[src/rtl/envelope_gen_pkg.sv]
// Shared definitions for the envelope generator: stage codes and a small
// helper used to decode the "running" status from a stage value.
package envelope_gen_pkg;

    typedef logic [2:0] stage_t;

    localparam stage_t ST_IDLE    = 3'd0;
    localparam stage_t ST_ATTACK  = 3'd1;
    localparam stage_t ST_DECAY   = 3'd2;
    localparam stage_t ST_SUSTAIN = 3'd3;
    localparam stage_t ST_RELEASE = 3'd4;

    // Any stage other than IDLE means an envelope is in progress.
    function automatic logic stage_active(input stage_t s);
        return (s != ST_IDLE);
    endfunction

endpackage

[src/rtl/envelope_gen_tick.sv]
// Step-interval timer for the envelope generator. Emits a one-clk tick every
// (ivl+1) clocks. Clearing restarts the count so the first tick after a clear
// lands ivl+1 clocks later. The tick is ">=" rather than "==" so that a live
// reduction of ivl below the current count still fires promptly instead of
// running the counter all the way around.
module env_tick #(
    parameter int IVL_W = 32
) (
    input  logic             clk,
    input  logic             rst_n,
    input  logic [IVL_W-1:0] ivl,
    input  logic             clr,
    output logic             tick
);

    logic [IVL_W-1:0] cnt;

    assign tick = (cnt >= ivl);

    // Count up between ticks, restart on tick or on an explicit clear.
    always_ff @(posedge clk or negedge rst_n) begin
        if (!rst_n) begin
            cnt <= '0;
        end else if (clr || tick) begin
            cnt <= '0;
        end else begin
            cnt <= cnt + 1'b1;
        end
    end

endmodule

[src/rtl/envelope_gen.sv]
// ADSR envelope generator. The gate input is synchronised and edge-detected;
// a five-stage FSM (IDLE/ATTACK/DECAY/SUSTAIN/RELEASE) steps the level by one
// on each tick of a shared interval timer whose period is selected by stage.
module envelope_gen
    import envelope_gen_pkg::*;
#(
    parameter int LEVEL_W = 7,
    parameter int IVL_W   = 32
) (
    input  logic               clk,
    input  logic               rst_n,
    input  logic               gate,
    input  logic [IVL_W-1:0]   a_ivl,
    input  logic [IVL_W-1:0]   d_ivl,
    input  logic [IVL_W-1:0]   r_ivl,
    input  logic [LEVEL_W-1:0] sus_lvl,
    input  logic               retrig,
    output logic [LEVEL_W-1:0] level,
    output logic [2:0]         stage,
    output logic               running,
    output logic               done
);

    localparam logic [LEVEL_W-1:0] LMAX    = {LEVEL_W{1'b1}};
    localparam logic [LEVEL_W-1:0] LMAX_M1 = LMAX - 1'b1;

    logic               gate_s1;
    logic               gate_s2;
    logic               gate_dly;
    logic               gate_rise;
    logic               gate_fall;

    stage_t             stage_nxt;
    logic [LEVEL_W-1:0] level_nxt;
    logic [LEVEL_W-1:0] lvl_dn;
    logic               done_nxt;

    logic [IVL_W-1:0]   act_ivl;
    logic               tick;
    logic               tick_clr;

    // Two-flop synchroniser plus one delay flop for edge detection.
    always_ff @(posedge clk or negedge rst_n) begin
        if (!rst_n) begin
            gate_s1  <= 1'b0;
            gate_s2  <= 1'b0;
            gate_dly <= 1'b0;
        end else begin
            gate_s1  <= gate;
            gate_s2  <= gate_s1;
            gate_dly <= gate_s2;
        end
    end

    assign gate_rise = gate_s2 & ~gate_dly;
    assign gate_fall = ~gate_s2 & gate_dly;
    assign lvl_dn    = level - 1'b1;

    // Pick the step interval belonging to the current stage.
    always_comb begin
        act_ivl = '0;
        case (stage)
            ST_ATTACK:  act_ivl = a_ivl;
            ST_DECAY:   act_ivl = d_ivl;
            ST_RELEASE: act_ivl = r_ivl;
            default:    act_ivl = '0;
        endcase
    end

    // Every stage entry (including re-entering ATTACK) restarts the timer.
    assign tick_clr = gate_rise | (stage_nxt != stage);

    env_tick #(
        .IVL_W (IVL_W)
    ) u_tick (
        .clk   (clk),
        .rst_n (rst_n),
        .ivl   (act_ivl),
        .clr   (tick_clr),
        .tick  (tick)
    );

    // Next-state logic: gate rise beats everything, gate fall beats a tick.
    always_comb begin
        stage_nxt = stage;
        level_nxt = level;
        done_nxt  = 1'b0;
        if (gate_rise) begin
            stage_nxt = ST_ATTACK;
            level_nxt = retrig ? level : '0;
        end else begin
            case (stage)
                ST_IDLE: begin
                    stage_nxt = ST_IDLE;
                end
                ST_ATTACK: begin
                    if (gate_fall) begin
                        stage_nxt = ST_RELEASE;
                    end else if (tick) begin
                        if (level >= LMAX_M1) begin
                            level_nxt = LMAX;
                            stage_nxt = ST_DECAY;
                        end else begin
                            level_nxt = level + 1'b1;
                        end
                    end
                end
                ST_DECAY: begin
                    if (gate_fall) begin
                        stage_nxt = ST_RELEASE;
                    end else if (sus_lvl >= level) begin
                        stage_nxt = ST_SUSTAIN;
                    end else if (tick) begin
                        level_nxt = lvl_dn;
                        if (lvl_dn == sus_lvl) begin
                            if (sus_lvl == '0) begin
                                stage_nxt = ST_IDLE;
                                done_nxt  = 1'b1;
                            end else begin
                                stage_nxt = ST_SUSTAIN;
                            end
                        end
                    end
                end
                ST_SUSTAIN: begin
                    if (gate_fall) begin
                        stage_nxt = ST_RELEASE;
                    end else begin
                        level_nxt = sus_lvl;
                    end
                end
                ST_RELEASE: begin
                    if (level == '0) begin
                        stage_nxt = ST_IDLE;
                        done_nxt  = 1'b1;
                    end else if (tick) begin
                        level_nxt = lvl_dn;
                        if (lvl_dn == '0) begin
                            stage_nxt = ST_IDLE;
                            done_nxt  = 1'b1;
                        end
                    end
                end
                default: begin
                    stage_nxt = ST_IDLE;
                    level_nxt = '0;
                end
            endcase
        end
    end

    // Stage, level and the one-clk done pulse are all registered.
    always_ff @(posedge clk or negedge rst_n) begin
        if (!rst_n) begin
            stage <= ST_IDLE;
            level <= '0;
            done  <= 1'b0;
        end else begin
            stage <= stage_nxt;
            level <= level_nxt;
            done  <= done_nxt;
        end
    end

    assign running = stage_active(stage);

endmodule

[config.mk]
export PLATFORM = asap7
export DESIGN_NAME = envelope_gen
export DESIGN_NICKNAME = d
export VERILOG_FILES = /design/src/rtl/envelope_gen_pkg.sv /design/src/rtl/envelope_gen_tick.sv /design/src/rtl/envelope_gen.sv
export SDC_FILE = /design/constraint.sdc
export NUM_CORES = 1
export LEC_CHECK = 0
export BUFFER_PORTS_ARGS = -buffer_cell BUFx2_ASAP7_75t_R
export CORE_MARGIN = 1
export CORE_UTILIZATION = 45
export CORNER = BC
export CTS_BUF_LIST = BUFx2_ASAP7_75t_R
export DETAILED_ROUTE_END_ITERATION = 7
export PLACE_DENSITY = 0.74
export SETUP_SLACK_MARGIN = 40.0
export SYNTH_ARGS = -nofsm -noshare
export SYNTH_HDL_FRONTEND = slang
export SYNTH_SLANG_ARGS = --single-unit
export TNS_END_PERCENT = 10
[constraint.sdc]
# times in ps, capacitances in fF
create_clock -name clk -period 1003 [get_ports clk]
set_input_delay 200.6 -clock clk [delete_from_list [all_inputs] [get_ports clk]]
set_output_delay 200.6 -clock clk [all_outputs]
set_load 1 [all_outputs]
[asap7_excerpts/config.mk]
# Excerpt of asap7/config.mk
# The design's config.mk overrides what is set with ?=.
export DONT_USE_CELLS          = *x1p*_ASAP7* *xp*_ASAP7*
export DONT_USE_CELLS          += SDF* ICG*
export MIN_ROUTING_LAYER       ?= M2
export MIN_CLK_ROUTING_LAYER   ?= M4
export MAX_ROUTING_LAYER       ?= M7
[asap7_excerpts/tech.lef]
# Excerpt of asap7/lef/asap7_tech_1x_201209.lef
LAYER M1
  TYPE ROUTING ;
  DIRECTION VERTICAL ;
  PITCH 0.036 ;
  WIDTH 0.018 ;
END M1
LAYER M2
  TYPE ROUTING ;
  DIRECTION HORIZONTAL ;
  WIDTH 0.018 ;
  PITCH 0.045 0.036 ;
END M2
LAYER M3
  TYPE ROUTING ;
  DIRECTION VERTICAL ;
  PITCH 0.036 ;
  WIDTH 0.018 ;
END M3
LAYER M4
  TYPE ROUTING ;
  DIRECTION HORIZONTAL ;
  PITCH 0.048 ;
  WIDTH 0.024 ;
END M4
LAYER M5
  TYPE ROUTING ;
  DIRECTION VERTICAL ;
  PITCH 0.048 ;
  WIDTH 0.024 ;
END M5
LAYER M6
  TYPE ROUTING ;
  DIRECTION HORIZONTAL ;
  PITCH 0.064 ;
  WIDTH 0.032 ;
END M6
LAYER M7
  TYPE ROUTING ;
  DIRECTION VERTICAL ;
  PITCH 0.064 ;
  WIDTH 0.032 ;
  TYPE ROUTING ;
  DIRECTION VERTICAL ;
END M7
# Excerpt of asap7/lef/asap7sc7p5t_28_R_1x_220121a.lef
SITE asap7sc7p5t
  CLASS CORE ;
  SIZE 0.054 BY 0.270 ;
END asap7sc7p5t
[asap7_excerpts/setRC.tcl]
# Excerpt of asap7/setRC.tcl
# Resistance in kohm and capacitance in fF, per um of wire. Final timing uses extracted values instead.
set_layer_rc -layer M2 -resistance 4.62311E-02 -capacitance 1.84542E-01
set_layer_rc -layer M3 -resistance 3.63251E-02 -capacitance 1.53955E-01
set_layer_rc -layer M4 -resistance 2.03083E-02 -capacitance 1.89434E-01
set_layer_rc -layer M5 -resistance 1.93005E-02 -capacitance 1.71593E-01
set_layer_rc -layer M6 -resistance 1.18619E-02 -capacitance 1.76146E-01
set_layer_rc -layer M7 -resistance 1.25311E-02 -capacitance 1.47030E-01
set_wire_rc -signal -resistance 3.23151E-02 -capacitance 1.73323E-01
set_wire_rc -clock -resistance 5.13971E-02 -capacitance 1.44549E-01
[asap7_excerpts/cells.lib]
/* Excerpt of the cell library that the flow read, with its values unchanged. Cells: for some kinds
   of gate, the type with the most instances after synthesis of run 1. Some cells of the worst setup
   path after synthesis of run 1 are included. Delay tables are given for some arcs of that path. Of
   an arc's conditions, only those that set its delay on the path are kept. All files have the units
   and conditions of the first. Other cells, attributes and tables are omitted. */
/* asap7/lib/NLDM/asap7sc7p5t_INVBUF_RVT_FF_nldm_220122.lib.gz */
library (asap7sc7p5t_INVBUF_RVT_FF_nldm_211120) {
  delay_model : table_lookup;
  capacitive_load_unit (1,ff);
  leakage_power_unit : "1pW";
  time_unit : "1ps";
  voltage_unit : "1V";
  nom_temperature : 0;
  nom_voltage : 0.77;
  operating_conditions (PVT_0P77V_0C) {
    process : 1;
    temperature : 0;
    voltage : 0.77;
  }
  cell (BUFx2_ASAP7_75t_R) {
    area : 0.0729;
    leakage_power () {
      value : 86.9786;
    }
    pin (Y) {
      direction : output;
      function : "A";
      max_capacitance : 92.16;
    }
    pin (A) {
      direction : input;
      capacitance : 0.577042;
      rise_capacitance : 0.577042;
      fall_capacitance : 0.576706;
    }
  }
  cell (INVx1_ASAP7_75t_R) {
    area : 0.04374;
    leakage_power () {
      value : 32.6162;
    }
    pin (Y) {
      direction : output;
      function : "!A";
      max_capacitance : 46.08;
    }
    pin (A) {
      direction : input;
      capacitance : 0.683716;
      rise_capacitance : 0.683678;
      fall_capacitance : 0.683716;
    }
  }
}
/* asap7/lib/NLDM/asap7sc7p5t_OA_RVT_FF_nldm_211120.lib.gz */
library (asap7sc7p5t_OA_RVT_FF_nldm_211120) {
  lu_table_template (delay_template_7x7_x1) {
    variable_1 : input_net_transition;
    variable_2 : total_output_net_capacitance;
  }
  cell (OA211x2_ASAP7_75t_R) {
    area : 0.11664;
    pin (Y) {
      direction : output;
      function : "(A1 * B * C) + (A2 * B * C)";
      max_capacitance : 92.16;
      timing () {
        related_pin : "B";
        timing_sense : positive_unate;
        timing_type : combinational;
        when : "(A1 * A2 * C)";
        cell_fall (delay_template_7x7_x1) {
          index_1 ("5, 10, 20, 40, 80, 160, 320");
          index_2 ("1.44, 2.88, 5.76, 11.52, 23.04, 46.08, 92.16");
          values ( \
            "25.5709, 28.4498, 33.0229, 40.6906, 54.6497, 81.6411, 135.344", \
            "27.1545, 30.0301, 34.6137, 42.2793, 56.2518, 83.2508, 136.919", \
            "30.2822, 33.1619, 37.7473, 45.4664, 59.4371, 86.4662, 140.152", \
            "37.2423, 40.0897, 44.6696, 52.339, 66.1468, 93.1346, 146.809", \
            "48.6831, 51.7503, 56.5542, 64.3494, 78.3568, 105.297, 158.872", \
            "65.2794, 68.6959, 73.9071, 82.1731, 96.3258, 123.216, 176.919", \
            "90.0987, 93.9446, 99.7867, 108.586, 123.282, 150.49, 204.032" \
          );
        }
      }
    }
    pin (A1) {
      direction : input;
      capacitance : 0.541166;
      rise_capacitance : 0.536639;
      fall_capacitance : 0.541166;
    }
    pin (A2) {
      direction : input;
      capacitance : 0.570419;
      rise_capacitance : 0.570067;
      fall_capacitance : 0.570419;
    }
    pin (B) {
      direction : input;
      capacitance : 0.437017;
      rise_capacitance : 0.437017;
      fall_capacitance : 0.430291;
    }
    pin (C) {
      direction : input;
      capacitance : 0.447261;
      rise_capacitance : 0.447261;
      fall_capacitance : 0.439142;
    }
  }
}
/* asap7/lib/NLDM/asap7sc7p5t_SIMPLE_RVT_FF_nldm_211120.lib.gz */
library (asap7sc7p5t_SIMPLE_RVT_FF_nldm_250407) {
  lu_table_template (delay_template_7x7) {
    variable_1 : input_net_transition;
    variable_2 : total_output_net_capacitance;
  }
  cell (AND2x2_ASAP7_75t_R) {
    area : 0.08748;
    pin (Y) {
      direction : output;
      function : "(A * B)";
      max_capacitance : 92.16;
      timing () {
        related_pin : "A";
        timing_sense : positive_unate;
        timing_type : combinational;
        cell_fall (delay_template_7x7) {
          index_1 ("5, 10, 20, 40, 80, 160, 320");
          index_2 ("1.44, 2.88, 5.76, 11.52, 23.04, 46.08, 92.16");
          values ( \
            "14.7889, 17.0451, 20.8803, 27.86, 41.3652, 68.1907, 121.715", \
            "16.4898, 18.7461, 22.5859, 29.5735, 43.0813, 69.8785, 123.438", \
            "19.8157, 22.0731, 25.917, 32.9184, 46.4411, 73.2667, 126.787", \
            "25.0816, 27.4386, 31.3662, 38.4146, 51.9648, 78.7589, 132.277", \
            "32.54, 35.0937, 39.1746, 46.3279, 59.9448, 86.7175, 140.217", \
            "43.3031, 46.1448, 50.5439, 57.8752, 71.442, 98.2539, 151.8", \
            "59.4116, 62.6412, 67.507, 75.2738, 89.032, 115.719, 169.205" \
          );
        }
      }
    }
    pin (A) {
      direction : input;
      capacitance : 0.565527;
      rise_capacitance : 0.565527;
      fall_capacitance : 0.554236;
    }
    pin (B) {
      direction : input;
      capacitance : 0.577011;
      rise_capacitance : 0.576139;
      fall_capacitance : 0.577011;
    }
  }
  cell (AND3x1_ASAP7_75t_R) {
    area : 0.08748;
    cell_leakage_power : 64.4823;
    leakage_power () {
      value : 64.4823;
    }
    pin (Y) {
      direction : output;
      function : "(A * B * C)";
      max_capacitance : 46.08;
    }
    pin (A) {
      direction : input;
      capacitance : 0.653322;
      rise_capacitance : 0.652422;
      fall_capacitance : 0.653322;
    }
    pin (B) {
      direction : input;
      capacitance : 0.612447;
      rise_capacitance : 0.612447;
      fall_capacitance : 0.601276;
    }
    pin (C) {
      direction : input;
      capacitance : 0.645417;
      rise_capacitance : 0.645417;
      fall_capacitance : 0.633478;
    }
  }
  cell (OR3x1_ASAP7_75t_R) {
    area : 0.08748;
    cell_leakage_power : 72.8067;
    leakage_power () {
      value : 72.8067;
    }
    pin (Y) {
      direction : output;
      function : "(A) + (B) + (C)";
      max_capacitance : 46.08;
    }
    pin (A) {
      direction : input;
      capacitance : 0.653695;
      rise_capacitance : 0.653695;
      fall_capacitance : 0.652467;
    }
    pin (B) {
      direction : input;
      capacitance : 0.613187;
      rise_capacitance : 0.60146;
      fall_capacitance : 0.613187;
    }
    pin (C) {
      direction : input;
      capacitance : 0.646268;
      rise_capacitance : 0.633163;
      fall_capacitance : 0.646268;
    }
  }
  cell (XNOR2x2_ASAP7_75t_R) {
    area : 0.16038;
    pin (Y) {
      direction : output;
      function : "(A * B) + (!A * !B)";
      max_capacitance : 92.16;
      timing () {
        related_pin : "B";
        timing_sense : negative_unate;
        timing_type : combinational;
        when : "!A";
        cell_fall (delay_template_7x7) {
          index_1 ("5, 10, 20, 40, 80, 160, 320");
          index_2 ("1.44, 2.88, 5.76, 11.52, 23.04, 46.08, 92.16");
          values ( \
            "24.56, 27.1547, 31.4057, 38.8004, 52.5193, 79.3931, 132.907", \
            "25.7601, 28.3497, 32.6001, 39.9901, 53.7281, 80.5736, 134.113", \
            "27.6704, 30.2613, 34.5213, 41.9206, 55.6373, 82.525, 136.033", \
            "30.3133, 32.8804, 37.1038, 44.4967, 58.2212, 85.0833, 138.608", \
            "34.0129, 36.5606, 40.8017, 48.1692, 61.8567, 88.7215, 142.259", \
            "38.8308, 41.4018, 45.6585, 53.0398, 66.7461, 93.5975, 147.034", \
            "44.7823, 47.3656, 51.6344, 59.0338, 72.7726, 99.6366, 153.142" \
          );
        }
      }
    }
    pin (A) {
      direction : input;
      capacitance : 1.08224;
      rise_capacitance : 1.07583;
      fall_capacitance : 1.08224;
    }
    pin (B) {
      direction : input;
      capacitance : 1.01434;
      rise_capacitance : 1.01434;
      fall_capacitance : 0.918217;
    }
  }
}
/* asap7/lib/NLDM/asap7sc7p5t_SEQ_RVT_FF_nldm_220123.lib */
library (asap7sc7p5t_SEQ_RVT_FF_nldm_220123) {
  cell (DFFASRHQNx1_ASAP7_75t_R) {
    area : 0.37908;
    leakage_power () {
      value : 190.671;
    }
    pin (QN) {
      direction : output;
      function : "IQN";
      max_capacitance : 46.08;
    }
    pin (CLK) {
      direction : input;
      capacitance : 0.503152;
      rise_capacitance : 0.503152;
      fall_capacitance : 0.502958;
    }
    pin (D) {
      direction : input;
      capacitance : 0.623429;
      rise_capacitance : 0.623429;
      fall_capacitance : 0.620511;
    }
    pin (RESETN) {
      direction : input;
      capacitance : 0.802909;
      rise_capacitance : 0.802909;
      fall_capacitance : 0.800303;
    }
    pin (SETN) {
      direction : input;
      capacitance : 1.16446;
      rise_capacitance : 1.16211;
      fall_capacitance : 1.16446;
    }
    ff (IQN,IQNN) {
      clear : "!SETN";
      clocked_on : "CLK";
      next_state : "!D";
      preset : "!RESETN";
    }
  }
}
; ---- Cells and area after synthesis of run 1, for the excerpt's cell types
[synth_cells_by_type]
columns = cell_type, count, total_area_um2
row1 = AND3x1, 85, 7.436
row2 = DFFASRHQNx1, 46, 17.438
row3 = OR3x1, 43, 3.762
row4 = BUFx2, 40, 2.916
row5 = INVx1, 32, 1.400
row6 = AND2x2, 31, 2.712
row7 = XNOR2x2, 26, 4.170
row8 = OA211x2, 9, 1.050
row9 = types not in the excerpt (30), 244, 28.300
row10 = total, 556, 69.182

; ---- Cell delays on the worst setup path before layout of run 1
; No wires, ideal clock.
[synth_path_start]
path_kind = input to register
input_arrival_ps = 200.6
[synth_path_arcs]
columns = cell_type, pins, edge_in_out, input_transition_ps, fanout, output_load_fF, arc_delay_ps, t_out_ps
row1 = AND4x1, A->Y, rise->rise, 0.0, 2, 1.26, 20.0, 220.6
row2 = OR3x1, A->Y, rise->rise, 13.7, 1, 1.01, 13.0, 233.6
row3 = XNOR2x2, B->Y, rise->fall, 8.7, 1, 0.52, 23.8, 257.4
row4 = OR5x1, C->Y, fall->fall, 6.8, 2, 1.65, 34.0, 291.4
row5 = OR4x1, A->Y, fall->fall, 16.4, 2, 1.06, 25.8, 317.2
row6 = OR5x1, D->Y, fall->fall, 11.7, 3, 2.58, 39.5, 356.7
row7 = AO21x1, B->Y, fall->fall, 21.1, 4, 3.46, 25.8, 382.5
row8 = AO21x1, A2->Y, fall->fall, 20.1, 2, 1.85, 20.8, 403.3
row9 = AO222x2, C2->Y, fall->fall, 12.7, 1, 0.43, 28.8, 432.1
row10 = OA211x2, B->Y, fall->fall, 8.6, 5, 2.93, 29.7, 461.8
row11 = BUFx2, A->Y, fall->fall, 15.0, 10, 6.29, 23.2, 485.0
row12 = AND2x2, A->Y, fall->fall, 18.6, 1, 0.62, 18.1, 503.1
[synth_path_end]
arrival_time_ps = 503.1
required_time_ps = 998.0
slack_ps = 494.9

==> results of run 1 <==
## critical path: stages, from the launching register on
cell and delay, ps:
DFFASRHQNx1 131, INVx1 138, AND3x1 33, OR3x1 27, AND2x2 18, OR5x1 37, OR4x1 29, OR5x1 41
AO21x1 27, AO21x1 23, AO222x2 30, OA211x2 51, AND2x2 32
## sequential cells by signal (all words and copies together) (netlist names)
name / count
gate_s1: 1
gate_dly: 1
gate_s2: 1
level: 7
stage: 3
u_tick.cnt: 32
done: 1
## worst paths after layout
check | depth (start not counted) | from | slack [ps] | to
max | 12 | stage[0] | 366 | u_tick.cnt[8]
min | 1 | gate_s1 | 32 | gate_s2
max reg2reg | 12 | stage[0] | 366 | u_tick.cnt[8]
min reg2reg | 1 | gate_s1 | 32 | gate_s2
max in group asynchronous | 1 | rst_n | 784 | level[1]
min in group asynchronous | 1 | rst_n | 182 | u_tick.cnt[11]
## power groups by stage
stage | clock, mW | combinational (mW) | sequential, mW
after floorplan | 0 | 0.0486 | 0.0443
final | 0.0308 | 0.0628 | 0.0453
after detailed placement | 0 | 0.0620 | 0.0466
after global placement | 0 | 0.0612 | 0.0465
after CTS | 0.0311 | 0.0623 | 0.0452
after global routing | 0.0332 | 0.0652 | 0.0454
## kinds of logic (layout without fill, tap and decap cells)
family          Yosys count  count (layout)
simple gates            274             274
compound gates          117             117
fa+ha+maj                 7               7
flops                    46              46
buf+inv                  72             159
xor+xnor                 39              39
other cells               1              46
## routing by layer
| metal | track usage | wire [µm] | up-vias |
|---|---|---|---|
| M7 | 0 | 0 | - |
| M6 | 0 | 0 | 0 |
| M5 | 0.0268 | 60 | 0 |
| M4 | 0.0305 | 235 | 63 |
| M3 | 0.204 | 870 | 529 |
| M2 | 0.243 | 652 | 3367 |
| M1 | - | - | 2297 |
## cells in the final DEF (no fill, tap or decap), types with 7 or more instances in the layout
cell and n:
BUFx2 124, AND3x1 85, DFFASRHQNx1 46, TIEHIx1 46
OR3x1 43, AND4x1 41, INVx1 32, AND2x2 31
XNOR2x2 26, OR4x1 24, OA21x2 23, OAI21x1 21
AO21x1 17, NAND2x1 15, XOR2x2 13, AO22x1 12
OR2x2 10, OA211x2 9, NOR2x1 8, AO221x1 8
MAJx2 7
## cell type report
| type | count | area [µm²] |
|---|---|---|
| fill | 805 | 70.1 |
| multi-input combinational | 437 | 47.4 |
| sequential | 46 | 17.4 |
| timing repair buffer | 119 | 8.69 |
| tap | 90 | 2.62 |
| tie | 46 | 2.01 |
| inverter | 32 | 1.40 |
| clock buffer | 6 | 0.437 |
| clock inverter | 2 | 0.117 |
==> reports/metrics.cfg, run 1 <==
[global_routing]
grt_max_degree=56
grt_usage=0.104
grt_overflow=0
grt_pass1_wl_mm=2.82
grt_pass1_vias=5644

[floorplanning]
coreArea_um2=150
die_h_um=14.4
num_rows=45
ioPinCount=119
die_width_um=14.4
die-area_um2=207
initial_core_util=0.460

[critical_path]
cp-end-kind=flip-flop
arrival_ps=677
critical_path_class=flip-flop to flip-flop
critPathMaxFanout=41
cp-start-kind=flip-flop
critical_path_required_ps=1042

[place]
gp_congestion=0.593
pre_cts_slack_ps=376
placed_cells=770
place_area_um2=79.5
hpwlAfterDp_mm=1.34
portBuffers=118

[logic_synthesis]
synth_most_common_cell=AND3x1
synth.avg_cell_area_um2=0.124
synth_compound_area_frac=0.211
yosysTopAreaCell=DFFASRHQNx1
yosys_register_bits=46
ys_types=38
synthTopCellsByArea=DFFASRHQNx1, AND3x1, AND4x1
synthSimpleGateAreaFrac=0.370
synth_top_area_frac=0.252
yosys_warnings=1
syn-cell-area_um2=69.2
syn_inst=556
synth-xor-area-share=0.0904
ys.flop_type=DFFASRHQNx1
synthAdderAreaFrac=0.0133
ys_seq_area_frac=0.252
async_flop_share=1.00
ys_top_cells_by_count=AND3x1, DFFASRHQNx1, OR3x1
synth_comb_area_leader=simple AND/OR/NAND/NOR gates

[timing]
finalWorstSetupSlack_ps=366
final_max_slew_viol_count=0
fin_tns_setup_ps=0
fmax_ghz=1.57
slew_headroom=0.267
rsz0062_at_grt=false
min_period_ps=637
finalSetupViolCount=0
period_share=0.636
finalClockSkew_ps=4.71
worst_pin_slew_ps=235
hold_viol=0
whs_ps=32.0

[clock_tree]
clk_latency_ps=42
clockBufferDepth=2
cts_buffers=5
clkSinkCount=46
post_cts_resized=0
htreeDepth=2
clk_pin_slew_worst_paths_ps=27
cts_setup_buffers=0
cts_tree=done
root_buffer=BUFx2
ctsHoldBuffers=0

[worst_hold_path]
hp-class=flip-flop to flip-flop

[finish]
final_nets=794
final_core_util=0.533
stdcell_count=778
num_antenna_cells=0
area_delta_synth_final_pct=15.8
final_layout_size_suffix_gt1_frac=0.385
fin_area_um2=80.1

[run]
maxCapViolations=0

[routing]
drt-wirelength-per-cell_um=2.34
routed_wl_mm=1.82
drcViolationCount=0
route.detailed.vias_per_inst=8.04
ant_nets=0
vias=6256
drt_iter0_drc=199
firstDrtPassIters=4

[power]
pwr-share-seq=0.326
p_leak_nw=47.6
p_int_mw=0.0819
p_per_area_mw_per_mm2=1730
combinationalPowerShare=0.452
power.switching_mw=0.0569
finalPower_mw=0.139
p_sw_frac=0.410
pwr-share-clk=0.222
peakVddDrop_uv=813

[outcome]
status=completed

(Power assumes the default switching activity.)
==> run 2, diff against run 1 <==
--- a/config.mk
+++ b/config.mk
@@ -5,13 +5,14 @@
 export SDC_FILE = /design/constraint.sdc
 export NUM_CORES = 1
 export LEC_CHECK = 0
+export ABC_AREA = 1
 export BUFFER_PORTS_ARGS = -buffer_cell BUFx2_ASAP7_75t_R
 export CORE_MARGIN = 1
 export CORE_UTILIZATION = 45
 export CORNER = BC
 export CTS_BUF_LIST = BUFx2_ASAP7_75t_R
 export DETAILED_ROUTE_END_ITERATION = 7
-export PLACE_DENSITY = 0.74
+export PLACE_DENSITY = 0.73
 export SETUP_SLACK_MARGIN = 40.0
 export SYNTH_ARGS = -nofsm -noshare
 export SYNTH_HDL_FRONTEND = slang
==> constraint.sdc (replaced) <==
# times in ps, capacitances in fF
create_clock -name clk -period 660 [get_ports clk]
set_input_delay 132 -clock clk [delete_from_list [all_inputs] [get_ports clk]]
set_output_delay 132 -clock clk [all_outputs]
set_load 1 [all_outputs]
==> run 2 against run 1 <==
  * Register-to-register slack lost 220 ps
  * Wire length shrank 9.5%
  * Worst setup slack worse by 220 ps
  * Die area grew 16%
  * Clock power increased by 59%
  * Sequential share of layout area down 2.9 points
  * Final cell count rose by 18%
  * Hold slack worse by 0.59 ps
  * Largest cell class unchanged
==> reports/metrics.cfg, run 2 <==
[floorplanning]
die_width_um=15.5  ; +7.5%
ioPinCount=119  ; unchanged
initial_core_util=0.459  ; -0.00107
num_rows=49  ; +8.9%
die-area_um2=239  ; +16%
die_h_um=15.5  ; +7.5%
coreArea_um2=178  ; +18%

[routing]
route.detailed.vias_per_inst=6.47  ; -20%
vias=5930  ; -5.2%
wl_m3_um=738  ; -15%
drcViolationCount=0  ; unchanged
ant_nets=0  ; unchanged
firstDrtPassIters=4  ; unchanged
routed_wl_mm=1.65  ; -9.5%
wl_m4_um=150  ; -36%
drt_iter0_drc=81  ; -59%
drt-wirelength-per-cell_um=1.79  ; -23%
wl_m2_um=684  ; +4.9%

[clock_tree]
clockBufferDepth=2  ; unchanged
clk_pin_slew_worst_paths_ps=34  ; +6 ps
clk_latency_ps=44  ; +2 ps
root_buffer=BUFx2
htreeDepth=2  ; unchanged
cts_tree=done
clkSinkCount=46  ; unchanged
post_cts_resized=0  ; unchanged
cts_buffers=5  ; unchanged
cts_setup_buffers=0  ; unchanged
ctsHoldBuffers=0  ; unchanged

[timing]
fin_tns_setup_ps=0  ; unchanged
hold_viol=0  ; unchanged
worst_pin_slew_ps=177  ; -57.5 ps
finalClockSkew_ps=5.79  ; +1.07 ps
rsz0062_at_grt=false
min_period_ps=511  ; -127 ps
whs_ps=31.4  ; -0.587 ps
fmax_ghz=1.96  ; +25%
period_share=0.774  ; +0.138
final_max_slew_viol_count=0  ; unchanged
finalSetupViolCount=0  ; unchanged
slew_headroom=0.447  ; +0.180

[finish]
layout_common_cells=NAND2x1, BUFx2, INVx1
stdcell_count=917  ; +18%
regArea_um2=17.4  ; unchanged
final_layout_size_suffix_gt1_frac=0.316  ; -0.0689
num_antenna_cells=0  ; unchanged
regMostFlops=u_tick.cnt
multi_input_area_um2=56.2  ; +19%
largest_reg_flops=32  ; unchanged
largestRegisters=u_tick.cnt (32), level (7), stage (3)
fin_area_um2=92.5  ; +16%
final_common_cell=NAND2x1
final_nets=925  ; +16%
fill_cells=971  ; +21%
area_delta_synth_final_pct=13.2

[global_routing]
grt_usage=0.0847  ; -0.0188
grt_overflow=0  ; unchanged
grt_pass1_wl_mm=2.67  ; -5.3%
grt_pass1_vias=5744  ; +1.8%
grt_max_degree=47  ; -16%

[place]
placed_cells=909  ; +18%
gp_congestion=0.582  ; -1.8%
place_area_um2=92.0  ; +16%
hpwlAfterDp_mm=1.35  ; +0.44%
portBuffers=118  ; unchanged

[critical_path]
arrival_ps=541  ; -136 ps
critPathMaxFanout=35  ; -15%
cp_top_family=simple AND/OR/NAND/NOR gates
cp_common_cell=NOR2x2
cp_cell_sequence=NAND2x2 -> NOR2x2 -> AOI22x1 -> NAND3x1 -> NAND2x1 -> NOR2x2 -> NAND2x1 -> NOR2x2 -> NAND2x2 -> AOI21x1 -> NOR2x2 -> OA21x2 -> NAND2x2 -> AOI21x1 -> OAI21x1 -> BUFx6f -> NOR2x2
critical_path_required_ps=690  ; -353 ps
critical_path_class=flip-flop to flip-flop
cp-start-kind=flip-flop
crit_path_max_incr_delay_ps=89  ; -50 ps
critPathBufInv=1  ; unchanged
crit_path_top_delay_cell=DFFASRHQNx1
cp-end-kind=flip-flop

[run]
maxCapViolations=0  ; unchanged

[logic_synthesis]
synth_top_area_frac=0.213  ; -0.0387
ys_types=36  ; -5.3%
yosysTopAreaCell=DFFASRHQNx1
synth_most_common_cell=NAND2x1
yosys_warnings=1  ; unchanged
syn-cell-area_um2=81.7  ; +18%
synthTopCellsByArea=DFFASRHQNx1, NAND2x1, XOR2x2
ys_seq_area_frac=0.213  ; -0.0387
synth.avg_cell_area_um2=0.122  ; -2.0%
yosys_register_bits=46  ; unchanged
async_flop_share=1.00  ; unchanged
ys_top_cells_by_count=NAND2x1, INVx1, DFFASRHQNx1, NOR2x1, OAI21x1
syn_inst=670  ; +21%
ys.flop_type=DFFASRHQNx1

[outcome]
status=completed

[power]
p_leak_nw=55.2  ; +16%
peakVddDrop_uv=871  ; +7.1%
p_per_area_mw_per_mm2=2980  ; +72%

[worst_hold_path]
hp-class=flip-flop to flip-flop

[run 2: cell types whose count changed after synthesis, moves of 22 or more]
cell,before,now
NAND2x1,15,137
AND3x1,85,13
INVx1,32,100
OR3x1,43,1
AND4x1,41,1
NOR2x1,8,46
NOR2x2,0,38
BUFx2,40,9
AOI22x1,2,30
OAI21x1,21,43
XOR2x2,13,35
[run 2: cells by family after synthesis]
| family | Yosys count | share of synthesized area |
|---|---|---|
| flip-flops | 46 | 0.213 |
| XOR/XNOR | 40 | 0.0785 |
| buffers and inverters | 127 | 0.0983 |
| AO/OA/AOI/OAI | 140 | 0.206 |
| other | 1 | 0.000535 |
| AND/OR/NAND/NOR | 315 | 0.402 |
| adder cells (fa/ha/maj) | 1 | 0.00161 |
[run 2: final cells by class]
cell class,count,share of cell area
tie,46,0.0217
timing repair buffer,121,0.0964
sequential,46,0.188
multi-input combinational,496,0.607
clock buffer,5,0.00394
clock inverter,3,0.00205
tap,98,0.0309
inverter,102,0.0492
[run 2: stage by stage]
stage | util | worst slack [ps] | power, mW
3_5_place_dp | 0.517 | 162 | 0.229
5_1_grt | 0.520 | 134 | 0.287
2_1_floorplan | - | 270 | 0.206
3_3_place_gp | 0.517 | 168 | 0.228
6_report | 0.520 | 149 | 0.276
4_1_cts | 0.520 | 157 | 0.277
[run 2: path summary, 6_finish.rpt]
check                         start  slack (ps)  depth (start not counted)              to
max                        stage[2]         149                         17  u_tick.cnt[11]
min                         gate_s1          31                          1         gate_s2
max reg2reg                stage[2]         149                         17  u_tick.cnt[11]
min reg2reg                 gate_s1          31                          1         gate_s2
max in group asynchronous     rst_n         513                          1   u_tick.cnt[4]
min in group asynchronous     rst_n         113                          1  u_tick.cnt[26]
[run 2: per-layer routing]
layer  GRT usage  share of wire  up-vias
M1             -              -     2413
M2         0.205           0.42     3129
M3         0.159           0.45      324
M4        0.0230          0.091       64
M5        0.0278          0.044        0
M6             0              0        0
M7             0              0        -
[run 2: where the power goes]
group / leakage [nW] / internal (mW) / switching (mW)
Sequential: 4.67 / 0.0654 / 0.00636
Combinational: 50.2 / 0.0616 / 0.0934
Clock: 0.332 / 0.0123 / 0.0366
Total: 55.2 / 0.139 / 0.136
==> run 3, diff against run 2 <==
==> constraint.sdc (replaced) <==
# times in ps, capacitances in fF
create_clock -name clk -period 485 [get_ports clk]
set_input_delay 97 -clock clk [delete_from_list [all_inputs] [get_ports clk]]
set_output_delay 97 -clock clk [all_outputs]
set_load 1 [all_outputs]
==> run 3 against run 2 <==
  * Sequential power is 33% higher
  * Cell area grew 2.1%
  * Final cell count grew 2.1%
  * Via count rose by 2.1%
  * Wire length rose by 0.24%
  * Sequential cell count did not move
  * Non-clock buffer count rose by 19
  * Critical path depth rose by 3
  * Largest cell class unchanged
  * Combinational power rose by 39%
  * Largest power group unchanged
  * Total power up 37%
  * Hold slack better by 0.40 ps
  * Global-route usage rose by 0.052 points
==> reports/metrics.cfg, run 3 (synthesis results as in run 2) <==
[outcome]
status=completed

[floorplanning]
die-area_um2=239  ; unchanged
num_rows=49  ; unchanged
ioPinCount=119  ; unchanged
initial_core_util=0.459  ; unchanged
die_h_um=15.5  ; unchanged
coreArea_um2=178  ; unchanged
die_width_um=15.5  ; unchanged

[clock_tree]
clk_pin_slew_worst_paths_ps=31  ; -3 ps
clkSinkCount=46  ; unchanged
root_buffer=BUFx2
clk_latency_ps=44  ; about the same
cts_buffers=5  ; unchanged
htreeDepth=2  ; unchanged
cts_tree=done
clockBufferDepth=2  ; unchanged

[finish]
final_nets=944  ; +2.1%
area_delta_synth_final_pct=15.6
final_common_cell=NAND2x1
largestRegisters=u_tick.cnt (32), level (7), stage (3)
layout_common_cells=NAND2x1, BUFx2, INVx1
final_core_util=0.531  ; +0.0109
stdcell_count=936  ; +2.1%
final_layout_size_suffix_gt1_frac=0.333  ; +0.0167
largest_reg_flops=32  ; unchanged
regMostFlops=u_tick.cnt
num_antenna_cells=0  ; unchanged

[critical_path]
critical_path_required_ps=515  ; -174 ps
reg2reg_depth=20  ; +3
cp_cell_sequence=BUFx3 -> INVx5 -> AND3x2 -> BUFx6f -> NAND2x1 -> NAND2x1 -> NAND2x1 -> NAND2x1 -> NOR2x1 -> NAND2x1 -> NOR2x1 -> NAND2x1 -> AOI21x1 -> NOR2x2 -> OA21x2 -> NAND2x2 -> AOI21x1 -> OAI21x1 -> BUFx12 -> NOR2x1
crit_path_top_delay_cell=DFFASRHQNx1
startpoint=stage[0]
arrival_ps=460  ; -81 ps
critPathMaxFanout=32  ; -8.6%
cp-start-kind=flip-flop
r2r-start=stage[0]
critical_path_class=flip-flop to flip-flop
r2r-end=u_tick.cnt[0]
crit_path_max_incr_delay_ps=58  ; -31 ps
cp_common_cell=NAND2x1
cp_top_family=simple AND/OR/NAND/NOR gates
cp-end-kind=flip-flop
critPathBufInv=4  ; +3
rrSetupSlack_ps=56  ; -94 ps

[routing]
firstDrtPassIters=3  ; -1
ant_nets=0  ; unchanged
drcViolationCount=0  ; unchanged
vias=6056  ; +2.1%
drt_iter0_drc=89  ; +9.9%
drt-wirelength-per-cell_um=1.76  ; -1.8%
route.detailed.vias_per_inst=6.47  ; about the same
routed_wl_mm=1.65  ; +0.24%

[run]
maxCapViolations=0  ; unchanged

[power]
p_leak_nw=57.7  ; +4.4%
combinationalPowerShare=0.574  ; +0.012
pwr-share-seq=0.253  ; -0.007
peakVddDrop_uv=1460  ; +68%
p_sw_frac=0.487  ; -0.00749
p_per_area_mw_per_mm2=3990  ; +34%
pwr-share-clk=0.174  ; -0.003
power.switching_mw=0.183  ; +34%
p_int_mw=0.193  ; +39%

[timing]
slew_headroom=0.483  ; +0.0358
period_share=0.885  ; +0.111
rsz0062_at_grt=false
worst_pin_slew_ps=166  ; -11.5 ps
finalClockSkew_ps=4.86  ; -0.929 ps
finalWorstSetupSlack_ps=55.7  ; -93.6 ps
fin_tns_setup_ps=0  ; unchanged
final_max_slew_viol_count=0  ; unchanged
whs_ps=31.8  ; +0.403 ps
min_period_ps=429  ; -81.4 ps
finalSetupViolCount=0  ; unchanged
fmax_ghz=2.33  ; +19%
hold_viol=0  ; unchanged

[global_routing]
grt_pass1_wl_mm=2.70  ; +1.0%
grt_overflow=0  ; unchanged
grt_max_degree=47  ; unchanged
grt_pass1_vias=5736  ; -0.14%
grt_usage=0.0852  ; +0.000518

[place]
pre_cts_slack_ps=42.0  ; -120 ps
hpwlAfterDp_mm=1.35  ; +0.47%
portBuffers=118  ; unchanged
gp_congestion=0.567  ; -2.6%
placed_cells=916  ; +0.77%

[worst_hold_path]
min_from=gate_s1
min_to=gate_s2
hold_depth=1  ; unchanged
hp-class=flip-flop to flip-flop

[run 3: worst max-delay path by stage]
stage | end | cells past startpoint
after CTS | u_tick.cnt[11] | 18
after global routing | u_tick.cnt[0] | 20
after floorplan | u_tick.cnt[10] | 19
after detailed placement | u_tick.cnt[0] | 20
final | u_tick.cnt[0] | 20
after global placement | u_tick.cnt[0] | 20
[run 3: worst register-to-register path: cells and delay by family (launching register included)]
| family | cells | stage delay, ps |
|---|---|---|
| AND/OR/NAND/NOR | 12 | 202 |
| buffers and inverters | 4 | 95 |
| AO/OA/AOI/OAI | 4 | 61 |
| flip-flops | 1 | 58 |
[run 3: power by group through the flow]
stage	clock (mW)	combinational (mW)	sequential, mW
after global placement	0	0.212	0.0982
after global routing	0.0704	0.226	0.0956
final	0.0654	0.216	0.0952
after detailed placement	0	0.213	0.0982
after CTS	0.0670	0.215	0.0953
after floorplan	0	0.184	0.0965
[run 3: through the flow]
step	power, mW	area (µm²)
4_1_cts	0.377	93.4
3_5_place_dp	0.311	92.7
6_report	0.377	94.5
3_3_place_gp	0.310	92.7
5_1_grt	0.392	94.5
2_1_floorplan	0.280	83.7
[run 3: what timing repair did]
item / 4_1_cts / 5_1_grt
hold endpoints to repair: 0 / 0
cloned: 0 / 0
resized for setup: 1 / 3
setup buffers: 1 / 11
setup endpoints to repair: 13 / 32
hold buffers: 0 / 0
pin swaps: 0 / 1
[run 3: layout make-up]
class / count / area [µm²]
Sequential cell: 46 / 17.4
Clock buffer: 6 / 0.437
Multi-Input combinational cell: 496 / 56.2
Clock inverter: 2 / 0.117
Timing Repair Buffer: 140 / 10.8
Fill cell: 980 / 83.4
Tie cell: 46 / 2.01
Inverter: 102 / 4.55
Tap cell: 98 / 2.86
[run 3: routing by layer]
| metal | wire, µm | vias to the layer above | global-route usage |
|---|---|---|---|
| M7 | 0 | - | 0 |
| M6 | 0 | 0 | 0 |
| M5 | 59 | 0 | 0.0225 |
| M4 | 150 | 53 | 0.0241 |
| M3 | 762 | 311 | 0.161 |
| M2 | 678 | 3241 | 0.209 |
| M1 | - | 2451 | - |
